===== config.mk =====
export PLATFORM = ihp-sg13g2
export DESIGN_NAME = mem_arbiter
export DESIGN_NICKNAME = d
export VERILOG_FILES = /design/src/rtl/mem_arbiter.sv
export SDC_FILE = /design/constraint.sdc
export NUM_CORES = 1
export LEC_CHECK = 0
export BUFFER_PORTS_ARGS = -buffer_cell sg13g2_buf_4
export CELL_PAD_IN_SITES_DETAIL_PLACEMENT = 0
export CELL_PAD_IN_SITES_GLOBAL_PLACEMENT = 1
export CORE_MARGIN = 20
export CORE_UTILIZATION = 41
export DETAILED_ROUTE_END_ITERATION = 10
export GPL_ROUTABILITY_DRIVEN = 0
export GPL_TIMING_DRIVEN = 0
export PLACE_DENSITY = 0.86
export SLEW_MARGIN = 15
export SYNTH_ARGS = -nofsm -noshare
export SYNTH_HDL_FRONTEND = slang
export SYNTH_SLANG_ARGS = --single-unit

===== constraint.sdc =====
create_clock -name clk -period 3.26 [get_ports clk]
set_clock_uncertainty 0.1 [all_clocks]
set_input_delay 0.326 -clock clk [delete_from_list [all_inputs] [get_ports clk]]
set_output_delay 0.326 -clock clk [all_outputs]
set_load 0.05 [all_outputs]

===== src/rtl/mem_arbiter.sv =====
// Two-port round-robin arbiter sharing a single-port 256xDW RAM and a small
// memory-mapped I/O block (LED register, switch port) between CPU and loader.
module mem_arbiter #(
  parameter int DW = 16,
  parameter int AW = 9,
  parameter logic [AW-1:0] LED_ADDR = 9'h100,
  parameter logic [AW-1:0] SW_ADDR  = 9'h140
) (
  input  logic          clk,
  input  logic          reset,
  input  logic [1:0]    cmd0,
  input  logic [1:0]    cmd1,
  input  logic [AW-1:0] addr0,
  input  logic [AW-1:0] addr1,
  input  logic [DW-1:0] wdata0,
  input  logic [DW-1:0] wdata1,
  output logic          ack0,
  output logic          ack1,
  output logic [DW-1:0] rdata,
  output logic          busy,
  output logic [AW-2:0] ram_addr,
  output logic          ram_write,
  output logic [DW-1:0] ram_din,
  input  logic [DW-1:0] ram_dout,
  input  logic [7:0]    sw,
  output logic [7:0]    led
);

  localparam logic [1:0] MREAD  = 2'b01;
  localparam logic [1:0] MWRITE = 2'b10;

  typedef enum logic [1:0] {IDLE, ISSUE, RWAIT, DONE} state_t;

  state_t        state_reg;
  logic          gnt_reg;
  logic          last_gnt_reg;
  logic          write_q;
  logic [AW-1:0] addr_q;
  logic [DW-1:0] wdata_q;
  logic [DW-1:0] rdata_reg;
  logic [1:0]    ack_reg;
  logic          ram_write_reg;
  logic [7:0]    led_reg;

  logic [1:0]    cmd_v [2];
  logic [1:0]    pending;
  logic          win;
  logic [1:0]    win_cmd;
  logic [AW-1:0] win_addr;
  logic [DW-1:0] win_wdata;
  logic [1:0]    gnt_ack;

  assign cmd_v[0] = cmd0;
  assign cmd_v[1] = cmd1;

  generate
    for (genvar gi = 0; gi < 2; gi++) begin : g_pend
      assign pending[gi] = (cmd_v[gi] == MREAD) || (cmd_v[gi] == MWRITE);
    end
  endgenerate

  // On a tie the port that did not win last time gets the grant.
  always_comb begin
    win = 1'b0;
    if (pending[0] && pending[1])
      win = ~last_gnt_reg;
    else if (pending[1])
      win = 1'b1;
  end

  assign win_cmd   = win ? cmd1   : cmd0;
  assign win_addr  = win ? addr1  : addr0;
  assign win_wdata = win ? wdata1 : wdata0;
  assign gnt_ack   = gnt_reg ? 2'b10 : 2'b01;

  always_ff @(posedge clk) begin
    if (reset) begin
      state_reg     <= IDLE;
      gnt_reg       <= 1'b0;
      last_gnt_reg  <= 1'b1;
      write_q       <= 1'b0;
      addr_q        <= '0;
      wdata_q       <= '0;
      rdata_reg     <= '0;
      ack_reg       <= 2'b00;
      ram_write_reg <= 1'b0;
      led_reg       <= 8'h00;
    end else begin
      ack_reg       <= 2'b00;
      ram_write_reg <= 1'b0;
      case (state_reg)
        IDLE: begin
          if (|pending) begin
            gnt_reg       <= win;
            last_gnt_reg  <= win;
            write_q       <= (win_cmd == MWRITE);
            addr_q        <= win_addr;
            wdata_q       <= win_wdata;
            ram_write_reg <= (win_cmd == MWRITE) && !win_addr[AW-1];
            state_reg     <= ISSUE;
          end
        end
        ISSUE: begin
          if (!addr_q[AW-1]) begin
            if (write_q) begin
              ack_reg   <= gnt_ack;
              state_reg <= DONE;
            end else begin
              state_reg <= RWAIT;
            end
          end else begin
            // Unmapped I/O: writes vanish, reads return zero.
            if (write_q) begin
              if (addr_q == LED_ADDR)
                led_reg <= wdata_q[7:0];
            end else begin
              rdata_reg <= (addr_q == SW_ADDR) ? {{(DW-8){1'b0}}, sw} : '0;
            end
            ack_reg   <= gnt_ack;
            state_reg <= DONE;
          end
        end
        RWAIT: begin
          rdata_reg <= ram_dout;
          ack_reg   <= gnt_ack;
          state_reg <= DONE;
        end
        DONE: state_reg <= IDLE;
        default: state_reg <= IDLE;
      endcase
    end
  end

  // Reset gates the write strobe so an interrupted write never lands in the RAM.
  assign ram_write = ram_write_reg & ~reset;
  assign ram_addr  = addr_q[AW-2:0];
  assign ram_din   = wdata_q;
  assign rdata     = rdata_reg;
  assign ack0      = ack_reg[0];
  assign ack1      = ack_reg[1];
  assign busy      = (state_reg != IDLE);
  assign led       = led_reg;

endmodule


# Word-level counts from Yosys, hierarchy flattened
# Index checks and enable logic that the tools add are counted.
[word_totals]
output_inout_bits = 52
ramBits = 0
latch_bits = 0
ff_bits = 57
mem_count = 0
elab_cells = 58
inputBits = 80
rom_bits = 0
[classes]
magnitude_cmp = 0
bitwise_logic = 5
muxes = 17
n_eq_ne = 13
div = 0
reduce_logical = 13
addsub = 0
multipliers = 0
shifts = 0
[ops]
columns = ["op", "count"]
rows = [
  ["$mux W16", 3],
  ["$pmux W16 S2", 1],
  ["$eq A9 B9 Y1 const B", 2],
  ["$mux W2", 6],
  ["$eq A2 B2 Y1 const B", 5],
  ["$mux W9", 1],
  ["$mux W8", 1],
  ["$pmux W2 S4", 1],
  ["$eq A2 B1 Y1 const B", 3],
  ["$ne A2 B2 Y1 const B", 3],
  ["$not A1 Y1", 4],
  ["$pmux W2 S2", 1],
  ["$reduce_and A4 Y1", 1],
  ["$reduce_bool A2 Y1", 2],
  ["$mux W1", 3],
  ["$reduce_and A3 Y1", 1],
  ["$reduce_or A3 Y1", 1],
  ["$logic_and A1 B1 Y1", 2],
  ["$logic_not A2 Y1", 1],
  ["$logic_or A1 B1 Y1", 2],
  ["$reduce_and A2 Y1", 1],
  ["$reduce_or A2 Y1", 1],
  ["$and A1 B1 Y1", 1],
  ["$logic_not A1 Y1", 1],
]

# Depth between registers and ports, before layout
# Gate-level depths: netlist of the first run.
[logic_depth]
ltp_word = 7
depth_mapped = 6
mapped_depth_nobuf = 4

# Worst setup path after synthesis of the first run
# No wires, ideal clock.
[synth_timing]
kind = "input port to output port"
start = "input reset"
end = "output ram_write"
cell_stages = 3
arrival_time_ns = 0.930
n_path_buf = 2
setup_slack_ns = 1.904
required_ns = 2.834
path_cell_list = "buf_1 > buf_1 > nor2b_1"
[synth_between]
elab_chain_cells = 2
[synth_rtl]
columns = ["item", "line", "source"]
rows = [
  ["start, declared", "10", "input logic reset,"],
  ["$not A1 Y1", "135", "assign ram_write = ram_write_reg & ~reset;"],
  ["$and A1 B1 Y1", "135", ""],
  ["end, declared", "22", "output logic ram_write,"],
]
# Every way passes these cells.

# Worst setup path in the final report of the first run
# Ends and elaborated chain as after synthesis.

==> impl_summary.txt, run 1 <==
----------------------------------------------------
[Logic synthesis]
  XOR/XNOR Fraction of Synth Area ... less than 1%
  Area of the mapped netlist ... 0.00557 sq mm
  Count of cell types in the netlist ... 29
  Avg Cell Area, Syn ... 16.4 sq um
  Dominant cell type by area after synthesis ... sg13g2_dfrbpq_1
  Fraction of the mapped netlist area in compound gates ... 19.8%
  Combinational family with the most area after synthesis ... compound AO/OA/AOI/OAI gates
  Area share of the largest cell type after synthesis ... about half
  Top cells by area in the synthesized netlist ... sg13g2_dfrbpq_1 (50%), sg13g2_a21oi_1 (9.0%), sg13g2_a221oi_1 (6.5%), sg13g2_nand2_1 (4.7%), sg13g2_nand3_1 (3.3%)
  Sequential area share after synthesis ... 50.1%
  Simple-gate share of the synthesized area ... approximately 16%
  Syn Inst Count ... 340
  Mux cell area share after synthesis ... 2.96%
  Number of warnings reported in the yosys synthesis log ... 1
  Primary FF master, synth ... sg13g2_dfrbpq_1
  #FFs+latches synth ... 57

[Cells and area]
  Utilization of the core after routing ... between 60 and 70%
  Final Net Count ... 648
  Share of post-route cells with drive strength above 1 ... 29.5%
  Fillers ... roughly 690
  Leading cell types in the layout, fill and taps excluded ... sg13g2_buf_4 (135), sg13g2_dfrbpq_1 (57), sg13g2_tiehi (57)
  Leading cell type in the layout, fill and taps excluded ... sg13g2_buf_4
  Area added between synthesis and finish ... 52.0%
  Diodes inserted ... 0

[Die]
  Y dimension of the die ... 157 um
  IO Pins ... 132
  Standard-cell rows ... 30
  Die Footprint ... 0.0245 sq mm
  TAP cells ... 0
  Standard cell core area ... 0.0132 sq mm
  Die width ... 157 um
  Initial Utilization ... 42.3%

[GRT]
  Antenna violations before repair ... 0
  Largest net degree at the start of global routing ... 17
  Overall Global Routing Usage ... 8.48%
  Final global-route overflow total ... 0
  Global-route wire length before repair ... 22,800 um
  Via count of the first global-routing pass ... 3,345

[Setup path]
  Arrival time of the worst setup path ... 1.17 ns
  Largest driver fanout on the critical path ... 8
  Kind of start point of the critical path ... primary input
  Worst Path Class, Setup ... in -> out
  Register-to-register setup slack ... roughly 1.9 ns
  Crit path capture type ... output pin
  Source of the worst register-to-register timing path ... state_reg[0]
  Required time of the worst setup path ... 2.83 ns
  Critical path startpoint ... reset
  Endpoint of the worst register-to-register path ... rdata[4]
  Critical path capture point ... ram_write
  Worst reg-to-reg path cell count ... 7

[Pwr]
  Worst vdd rail ir drop ... 5.06 mV
  Pwr/cell area ... 286 mW/mm^2
  Switching power ... 665 uW
  Switching portion of total power ... 27.4%
  Part of the power in the clock network ... 24.2%
  Combinational share of power ... 29.0%
  Pleak ... 358 nW
  Fraction of power consumed by sequential logic ... a little under half
  Total Power ... 2.43 mW
  Internal Dissipation ... 1.76 mW

[Clocking]
  Number of cells upsized or downsized after cts ... 0
  Clock tree sinks ... 57
  CTS H-tree lvls ... 4
  Root Buffer Master ... sg13g2_buf_4
  Cts-stage hold buffer count ... 0
  Count of buffers added by post-CTS timing repair for setup ... 0
  Clock transition at the registers of the reported paths ... approximately 0.030 ns
  Clock tree from TritonCTS ... built
  Clock latency on the worst-skew pair ... 0.33 ns
  Number of buffers added by the clock tree synthesis step ... 17
  Maximum buffer depth of the clock tree ... 2

[Placed design]
  Half-perimeter wire length after detailed placement ... roughly 12,000 um
  Number of port buffers ... 131

[Routing]
  Vias after detailed routing ... 3,116
  Number of nets with antenna violations after detailed routing ... 0
  Wire per inst ... between 20 and 30 um
  Detailed-route vias per instance ... between 5 and 6
  DR DRC count ... 0
  Final Routed Wirelength ... 14,800 um
  Pre-antenna DRT Iters ... 4
  Number of violations reported at the end of detailed-routing iteration 0 ... between 150 and 200

[Timing]
  Number of max-slew violations in the final report ... 0
  Total of endpoints with negative setup slack in the final report ... 0
  Final cycle utilization of the critical path ... 49.0%
  Fmax ... 626 MHz
  Minimum hold slack ... 0.0666 ns
  Max-fanout violation count ... 1
  Min Tclk post-route ... 1.60 ns
  Setup repair after global routing missed its margin ... no
  Summed negative setup slack over all endpoints ... 0 ns
  Final Hold Violating Endpoints ... 0
  Slew @ Worst Pin ... 0.299 ns
  Headroom to the max-slew limit ... 88.1%

[Run]
  Max Cap Violations ... 0

[Run status]
  Failing checks ... fanout limit
  Status ... finished, violations left

[Min path]
  Hold Crit Class ... in -> reg

----------------------------------------------------
==> layer usage <==
layer   part of all wire, %  GRT usage [%]  vias to the layer above  wire length, um
Metal1                    -              -                     1642                -
Metal4                  2.8         0.0190                        0              416
Metal3                   46           13.9                       68             6870
Metal5                    0              0                        -                0
Metal2                   51           20.8                     1406             7530
==> worst max-delay path, stage by stage <==
cell and delay [ns]:
sg13g2_buf_4 0.07, sg13g2_buf_1 0.09, sg13g2_buf_1 0.17, sg13g2_buf_1 0.14, sg13g2_buf_1 0.19, sg13g2_nor2b_1 0.07
sg13g2_buf_4 0.11
==> synthesized netlist by cell type, types with 3 or more instances <==
cell / number
sg13g2_a22oi_1: 8
sg13g2_nand3_1: 20
sg13g2_nand2b_1: 4
sg13g2_a21oi_1: 55
sg13g2_a221oi_1: 25
sg13g2_dfrbpq_1: 57
sg13g2_and2_1: 16
sg13g2_nand4_1: 8
sg13g2_a21o_1: 3
sg13g2_inv_1: 31
sg13g2_buf_2: 5
sg13g2_buf_1: 20
sg13g2_nand2_1: 36
sg13g2_buf_8: 7
sg13g2_o21ai_1: 11
sg13g2_mux2_1: 8
sg13g2_nor2_1: 5
sg13g2_nor2b_1: 6
sg13g2_buf_4: 3
==> logic make-up after synthesis <==
family,Yosys count
mux,9
other cells,1
buf+inv,66
simple gates,101
compound gates,103
xor+xnor,3
flops,57
==> metrics by stage <==
| step | setup slack [ns] | area, sq um | instances |
|---|---|---|---|
| 6_report | 1.66 | 8470 | 573 |
| 5_1_grt | 1.56 | 8470 | 573 |
| 4_1_cts | 1.64 | 8470 | 573 |
| 3_5_place_dp | 1.64 | 8040 | 549 |
| 3_3_place_gp | 1.79 | 7880 | 527 |
| 2_1_floorplan | 1.90 | 5980 | 396 |
==> power by group through the flow <==
stage	logic [mW]	clock network (mW)	registers, mW
floorplan	0.337	0	1.23
global placement	0.678	0	1.14
detailed placement	0.706	0	1.14
CTS	0.708	0.597	1.14
global route	0.757	0.624	1.14
finish	0.703	0.587	1.13
==> area by class of cell <==
cell class	instances	area, sq um	share of cell area [%]
sequential	57	2790	33.0
timing repair buffer	153	2060	24.3
clock buffer	17	392	4.63
clock inverter	7	38.1	0.450
buffer	35	399	4.71
inverter	31	169	1.99
multi-input combinational	216	2200	26.0
tie	57	414	4.89
==> worst min-delay path by stage <==
stage                 from          to  slack, ns  cells past startpoint
2_1_floorplan      gnt_reg  ack_reg[0]       0.14                      1
3_3_place_gp       gnt_reg  ack_reg[0]       0.18                      1
3_5_place_dp       gnt_reg  ack_reg[0]       0.18                      1
4_1_cts        ram_dout[8]    rdata[8]       0.05                      3
5_1_grt          wdata0[3]  ram_din[3]       0.04                      3
6_report       ram_dout[8]    rdata[8]       0.07                      3
(Power assumes the default switching activity.)
==> inputs of run 2 (changes only) <==
- ABC_AREA: unset -> 1
- CORE_UTILIZATION: 41 -> 34
- PLACE_DENSITY: 0.86 -> 0.77
- clock period: 3.26 -> 1.4 ns (I/O delays scaled with it)
==> impl_summary.txt, run 2 <==
----------------------------------------------------
[Setup path]
  Largest driver fanout on the critical path ... 8
  Arrival time of the worst setup path ... 1.40 ns
  Worst Path Class, Setup ... reg -> reg
  Crit path buf inv count ... 5
  Cell with the largest stage delay on the worst path ... sg13g2_dfrbpq_1
  Kind of cell adding the most delay to the critical path ... buffers and inverters
  Series of cell instances along the critical path ... inv_2 -> nor2_2 -> buf_4 -> buf_1 -> a21oi_2 -> buf_4 -> buf_1 -> a22oi_1 -> nor2_1
  Required time of the worst setup path ... 1.51 ns
  Delay contributed by the slowest stage of the critical path ... 0.20 ns
  Crit path capture type ... register
  Kind of start point of the critical path ... register

[Run]
  Max Cap Violations ... 0

[Pwr]
  Combinational share of power ... a little under a third
  Fraction of power consumed by sequential logic ... 44.7%
  Switching portion of total power ... 27.8%
  Internal Dissipation ... about 4.2 mW
  Switching power ... approximately 1.6 mW
  Pwr/cell area ... 583 mW/mm^2
  Worst vdd rail ir drop ... 6.57 mV
  Pleak ... 512 nW
  Part of the power in the clock network ... 23.7%

[Logic synthesis]
  List of most frequent post-synthesis cells ... sg13g2_nand2_1 (96), sg13g2_dfrbpq_1 (57), sg13g2_nor2b_1 (51)
  Fraction of the mapped netlist area in compound gates ... 6.36%
  Mux cell area share after synthesis ... 0%
  Area of the mapped netlist ... between 0.005 and 0.006 sq mm
  Syn Inst Count ... ~430
  Dominant cell type by area after synthesis ... sg13g2_dfrbpq_1
  Area share of the largest cell type after synthesis ... 47.6%
  Avg Cell Area, Syn ... 13.8 sq um
  XOR/XNOR Fraction of Synth Area ... less than 1%
  Number of warnings reported in the yosys synthesis log ... 1
  Top cells by area in the synthesized netlist ... sg13g2_dfrbpq_1 (48%), sg13g2_nand2_1 (12%), sg13g2_nor2b_1 (7.9%), sg13g2_nand3_1 (7.6%), sg13g2_nor2_1 (5.7%)
  Primary FF master, synth ... sg13g2_dfrbpq_1
  #FFs+latches synth ... 57
  Simple-gate share of the synthesized area ... 36.2%
  Most frequent cell after synthesis ... sg13g2_nand2_1
  Sequential area share after synthesis ... 47.6%
  Combinational family with the most area after synthesis ... simple AND/OR/NAND/NOR gates
  Count of cell types in the netlist ... 22

[Clocking]
  Clock latency on the worst-skew pair ... 0.33 ns
  Clock tree sinks ... 57
  Clock transition at the registers of the reported paths ... 0.03 ns
  Root Buffer Master ... sg13g2_buf_4
  CTS H-tree lvls ... 4
  Clock tree from TritonCTS ... built
  Maximum buffer depth of the clock tree ... 2
  Number of buffers added by the clock tree synthesis step ... 17

[Die]
  Standard-cell rows ... 34
  Die width ... between 150 and 200 um
  IO Pins ... 132
  Standard cell core area ... 0.0168 sq mm
  TAP cells ... 0
  Die Footprint ... 0.0294 sq mm
  Y dimension of the die ... 171 um
  Initial Utilization ... 34.9%

[Placed design]
  Placement-stage cell area ... 0.00837 sq mm
  Number of port buffers ... 131
  Half-perimeter wire length after detailed placement ... 12,600 um

[Timing]
  Number of max-slew violations in the final report ... 0
  Minimum hold slack ... 0.0131 ns
  Min Tclk post-route ... 1.29 ns
  Final Hold Violating Endpoints ... 0
  Slew @ Worst Pin ... 0.238 ns
  Final cycle utilization of the critical path ... roughly 92%
  Summed negative setup slack over all endpoints ... 0 ns
  Headroom to the max-slew limit ... 90.5%
  Setup repair after global routing missed its margin ... no
  Fmax ... 776 MHz
  Max-fanout violation count ... 1
  Total of endpoints with negative setup slack in the final report ... 0

[Routing]
  Final Routed Wirelength ... 16,400 um
  Wire per inst ... approximately 22 um
  DR DRC count ... 0
  Detailed-route vias per instance ... between 4 and 5
  Number of violations reported at the end of detailed-routing iteration 0 ... around 120
  Routed length on Metal3 ... 7340 um
  Total routed wire length on the Metal2 layer ... just under 9000 um
  Vias after detailed routing ... 3,418
  Pre-antenna DRT Iters ... 4
  Number of nets with antenna violations after detailed routing ... 0
  Routed length on Metal4 ... approximately 170 um

[GRT]
  Largest net degree at the start of global routing ... 17
  Final global-route overflow total ... 0
  Peak-usage layer in the global routing report ... Metal2
  Overall Global Routing Usage ... between 7 and 8%
  Metal4 Resource Use GR ... 0%
  Global Route Metal3 Usage ... 12.3%
  Antenna violations before repair ... 0
  Global-route Metal2 utilization ... 19.1%
  Global-route wire length before repair ... 24,800 um
  Via count of the first global-routing pass ... 3,791

[Min path]
  Hold Crit Class ... in -> reg

[Cells and area]
  Final Net Count ... 816
  Leading cell type in the layout, fill and taps excluded ... sg13g2_buf_4
  Leading cell types in the layout, fill and taps excluded ... sg13g2_buf_4 (138), sg13g2_nand2_1 (96), sg13g2_dlygate4sd3_1 (74)
  Share of post-route cells with drive strength above 1 ... between 20% and 30%
  Utilization of the core after routing ... 59.7%
  Area added between synthesis and finish ... 71.2%
  Cell area after layout ... between 0.01 and 0.015 sq mm
  Diodes inserted ... 0

[Run status]
  Failing checks ... fanout limit
  Status ... finished, violations left

----------------------------------------------------
[run 2: per-stage QoR]
step / power, mW / setup slack [ns] / cells
floorplan: 3.69 / 0.380 / 482
global placement: 4.28 / 0.213 / 613
detailed placement: 4.36 / -0.108 / 639
CTS: 5.90 / 0.0129 / 737
global route: 6.14 / 0.00979 / 741
finish: 5.86 / 0.112 / 741
[run 2: logic make-up after synthesis]
group                     after synthesis
AOI/OAI and AO/OA                      39
xor gates and xnor gates                2
buffers and inverters                  68
DFF                                    57
other                                   1
and+or+nand+nor                       259
[run 2: timing repair]
action / CTS / global route
hold endpoints to repair: 44 / 0
pin swaps: 0 / 3
endpoints found under the setup margin: 11 / 27
hold buffers: 74 / 0
setup buffers: 0 / 4
resized for setup: 3 / 4
[run 2: worst paths after layout]
check,slack [ns],to,startpoint,cells after the start
max,0.11,rdata[9],state_reg[0],9
min,0.01,addr_q[6],reset,4
max reg2reg,0.11,rdata[9],state_reg[0],9
min reg2reg,0.17,ack_reg[0],gnt_reg,1
[run 2: final cells by class]
| type | count | area [sq um] |
|---|---|---|
| repair buffers | 235 | 3340 |
| fillers | 900 | 6790 |
| plain buffers | 30 | 323 |
| flip-flops and latches | 57 | 2790 |
| clock buffers | 17 | 392 |
| tie cells | 57 | 414 |
| clock inverters | 7 | 38.1 |
| multi-input cells | 300 | 2530 |
| inverters | 38 | 223 |
[run 2: power by group through the flow]
stage	clock, mW	sequential (mW)	combinational (mW)
after CTS	1.42	2.62	1.85
final	1.39	2.62	1.85
after floorplan	0	2.87	0.816
after detailed placement	0	2.64	1.71
after global placement	0	2.64	1.65
after global routing	1.48	2.64	2.01
[run 2: per-layer routing]
metal | part of all wire (%) | up-vias
Metal1 | - | 1942
Metal2 | 54 | 1451
Metal3 | 45 | 25
Metal4 | 1.0 | 0
Metal5 | 0 | -
[run 2: tightest hold or removal path, cell delays in order]
cell            delay, ns
sg13g2_buf_4         0.07
sg13g2_buf_1         0.09
sg13g2_a21oi_1       0.04
sg13g2_nor2b_1       0.07
==> inputs of run 3 (changes only) <==
- CORE_UTILIZATION: 34 -> 25
- PLACE_DENSITY: 0.77 -> 0.6
==> impl_summary.txt, run 3 (synthesis results as in run 2) <==
----------------------------------------------------
[Routing]
  Vias after detailed routing ... 3,269
  Number of violations reported at the end of detailed-routing iteration 0 ... 85
  Final Routed Wirelength ... around 17,000 um
  Wire per inst ... approximately 23 um
  Pre-antenna DRT Iters ... 4
  DR DRC count ... 0
  Detailed-route vias per instance ... 4.62
  Number of nets with antenna violations after detailed routing ... 0

[Pwr]
  Internal Dissipation ... 5.03 mW
  Switching power ... 1.78 mW
  Pwr/cell area ... 689 mW/mm^2
  Pleak ... 865 nW
  Switching portion of total power ... around a quarter
  Fraction of power consumed by sequential logic ... 38.6%
  Worst vdd rail ir drop ... 12.5 mV
  Combinational share of power ... 26.5%
  Part of the power in the clock network ... a little over a third
  Total Power ... 6.81 mW

[GRT]
  Antenna violations before repair ... 0
  Final global-route overflow total ... 0
  Via count of the first global-routing pass ... 3,723
  Largest net degree at the start of global routing ... 17
  Overall Global Routing Usage ... 6.17%
  Global-route wire length before repair ... 25,200 um

[Timing]
  Min Tclk post-route ... 1.26 ns
  Final cycle utilization of the critical path ... between 90 and 100%
  Headroom to the max-slew limit ... 91.0%
  Fmax ... 792 MHz
  Max-fanout violation count ... 1
  Slew @ Worst Pin ... 0.225 ns
  Total of endpoints with negative setup slack in the final report ... 0
  Final Hold Violating Endpoints ... 0
  Setup repair after global routing missed its margin ... no
  Number of max-slew violations in the final report ... 0

[Setup path]
  Cell with the largest stage delay on the worst path ... sg13g2_dfrbpq_1
  Delay contributed by the slowest stage of the critical path ... about 0.19 ns
  Required time of the worst setup path ... 1.46 ns
  Crit path capture type ... register
  Series of cell instances along the critical path ... nand3_1 -> buf_8 -> buf_2 -> nand2_2 -> buf_8 -> buf_4 -> nand2_1 -> nand2_1 -> nor2b_1
  Kind of start point of the critical path ... register
  Largest driver fanout on the critical path ... 8
  Arrival time of the worst setup path ... 1.33 ns
  Worst Path Class, Setup ... reg -> reg

[Run status]
  Status ... finished, violations left
  Failing checks ... fanout limit

[Cells and area]
  Leading cell type in the layout, fill and taps excluded ... sg13g2_buf_4
  Cell area after layout ... 0.00988 sq mm
  Leading cell types in the layout, fill and taps excluded ... sg13g2_buf_4 (137), sg13g2_nand2_1 (96), sg13g2_dfrbpq_1 (57), sg13g2_tiehi (57), sg13g2_nor2b_1 (51)
  Filler-free cell count of the finished design ... 708
  Share of post-route cells with drive strength above 1 ... 26.7%
  Diodes inserted ... 0
  Area added between synthesis and finish ... 68.4%
  Final Net Count ... between 700 and 800

[Die]
  Y dimension of the die ... 193 um
  Standard cell core area ... 0.0225 sq mm
  IO Pins ... 132
  Standard-cell rows ... 39
  Die width ... just under 200 um
  Initial Utilization ... about a quarter
  TAP cells ... 0
  Die Footprint ... 0.0373 sq mm

[Clocking]
  Clock latency on the worst-skew pair ... 0.29 ns
  CTS H-tree lvls ... 4
  Maximum buffer depth of the clock tree ... 2
  Number of buffers added by the clock tree synthesis step ... 17
  Clock transition at the registers of the reported paths ... roughly 0.03 ns
  Clock tree sinks ... 57
  Root Buffer Master ... sg13g2_buf_8
  Clock tree from TritonCTS ... built

[Placed design]
  Placed cell count ... 639
  Half-perimeter wire length after detailed placement ... 13,400 um
  Placement-stage cell area ... 0.00837 sq mm
  Number of port buffers ... 131

[Run]
  Max Cap Violations ... 0

[Min path]
  Hold Crit Class ... in -> reg

----------------------------------------------------
[run 3: worst max-delay path, delay by kind of cell, from the launching register on]
family,cells,cell delay [ns]
buf+inv,4,0.44
simple gates,5,0.41
flops,1,0.19
[run 3: final cells by class]
| class | count | area [sq um] |
|---|---|---|
| clock buffer | 17 | 749 |
| sequential | 57 | 2790 |
| timing repair buffer | 202 | 2820 |
| fill | 1407 | 12600 |
| inverter | 38 | 223 |
| clock inverter | 7 | 38.1 |
| buffer | 30 | 323 |
| multi-input combinational | 300 | 2530 |
| tie | 57 | 414 |
[run 3: power by group through the flow]
stage	Clock [mW]	Sequential (mW)	Combinational (mW)
global route	2.51	2.65	1.98
detailed placement	0	2.65	1.73
CTS	2.43	2.63	1.82
finish	2.38	2.63	1.80
global placement	0	2.64	1.67
floorplan	0	2.87	0.816
[run 3: final timing paths]
check | start | depth (start not counted) | slack [ns] | end
hold / removal | addr1[3] | 4 | 0.009 | addr_q[3]
setup reg to reg | last_gnt_reg | 9 | 0.14 | ram_write_reg
setup / recovery | last_gnt_reg | 9 | 0.14 | ram_write_reg
hold reg to reg | gnt_reg | 1 | 0.19 | ack_reg[0]
[run 3: repair_timing]
item | CTS | global route
resized for setup | 4 | 5
hold buffers | 42 | 0
setup buffers | 1 | 2
pin swaps | 1 | 2
setup endpoints to repair | 19 | 26
hold endpoints to repair | 33 | 0
[run 3: stage by stage]
stage / hold WS [ns] / setup WS [ns] / util [%] / setup TNS, ns
after detailed placement: 0.178 / -0.167 / 37.2 / -2.15
after CTS: 0.000499 / -0.000230 / 43.8 / -0.000230
after global placement: 0.170 / 0.181 / 36.3 / 0
after floorplan: 0.152 / 0.380 / - / 0
after global routing: 0.0101 / 0.00467 / 43.9 / 0
final: 0.00921 / 0.137 / 43.9 / 0
[run 3: metal layers]
| layer | wire (um) | GRT usage, % |
|---|---|---|
| Metal2 | 8510 | 14.3 |
| Metal4 | 46 | 0 |
| Metal5 | 2 | 0 |
| Metal3 | 8050 | 10.7 |
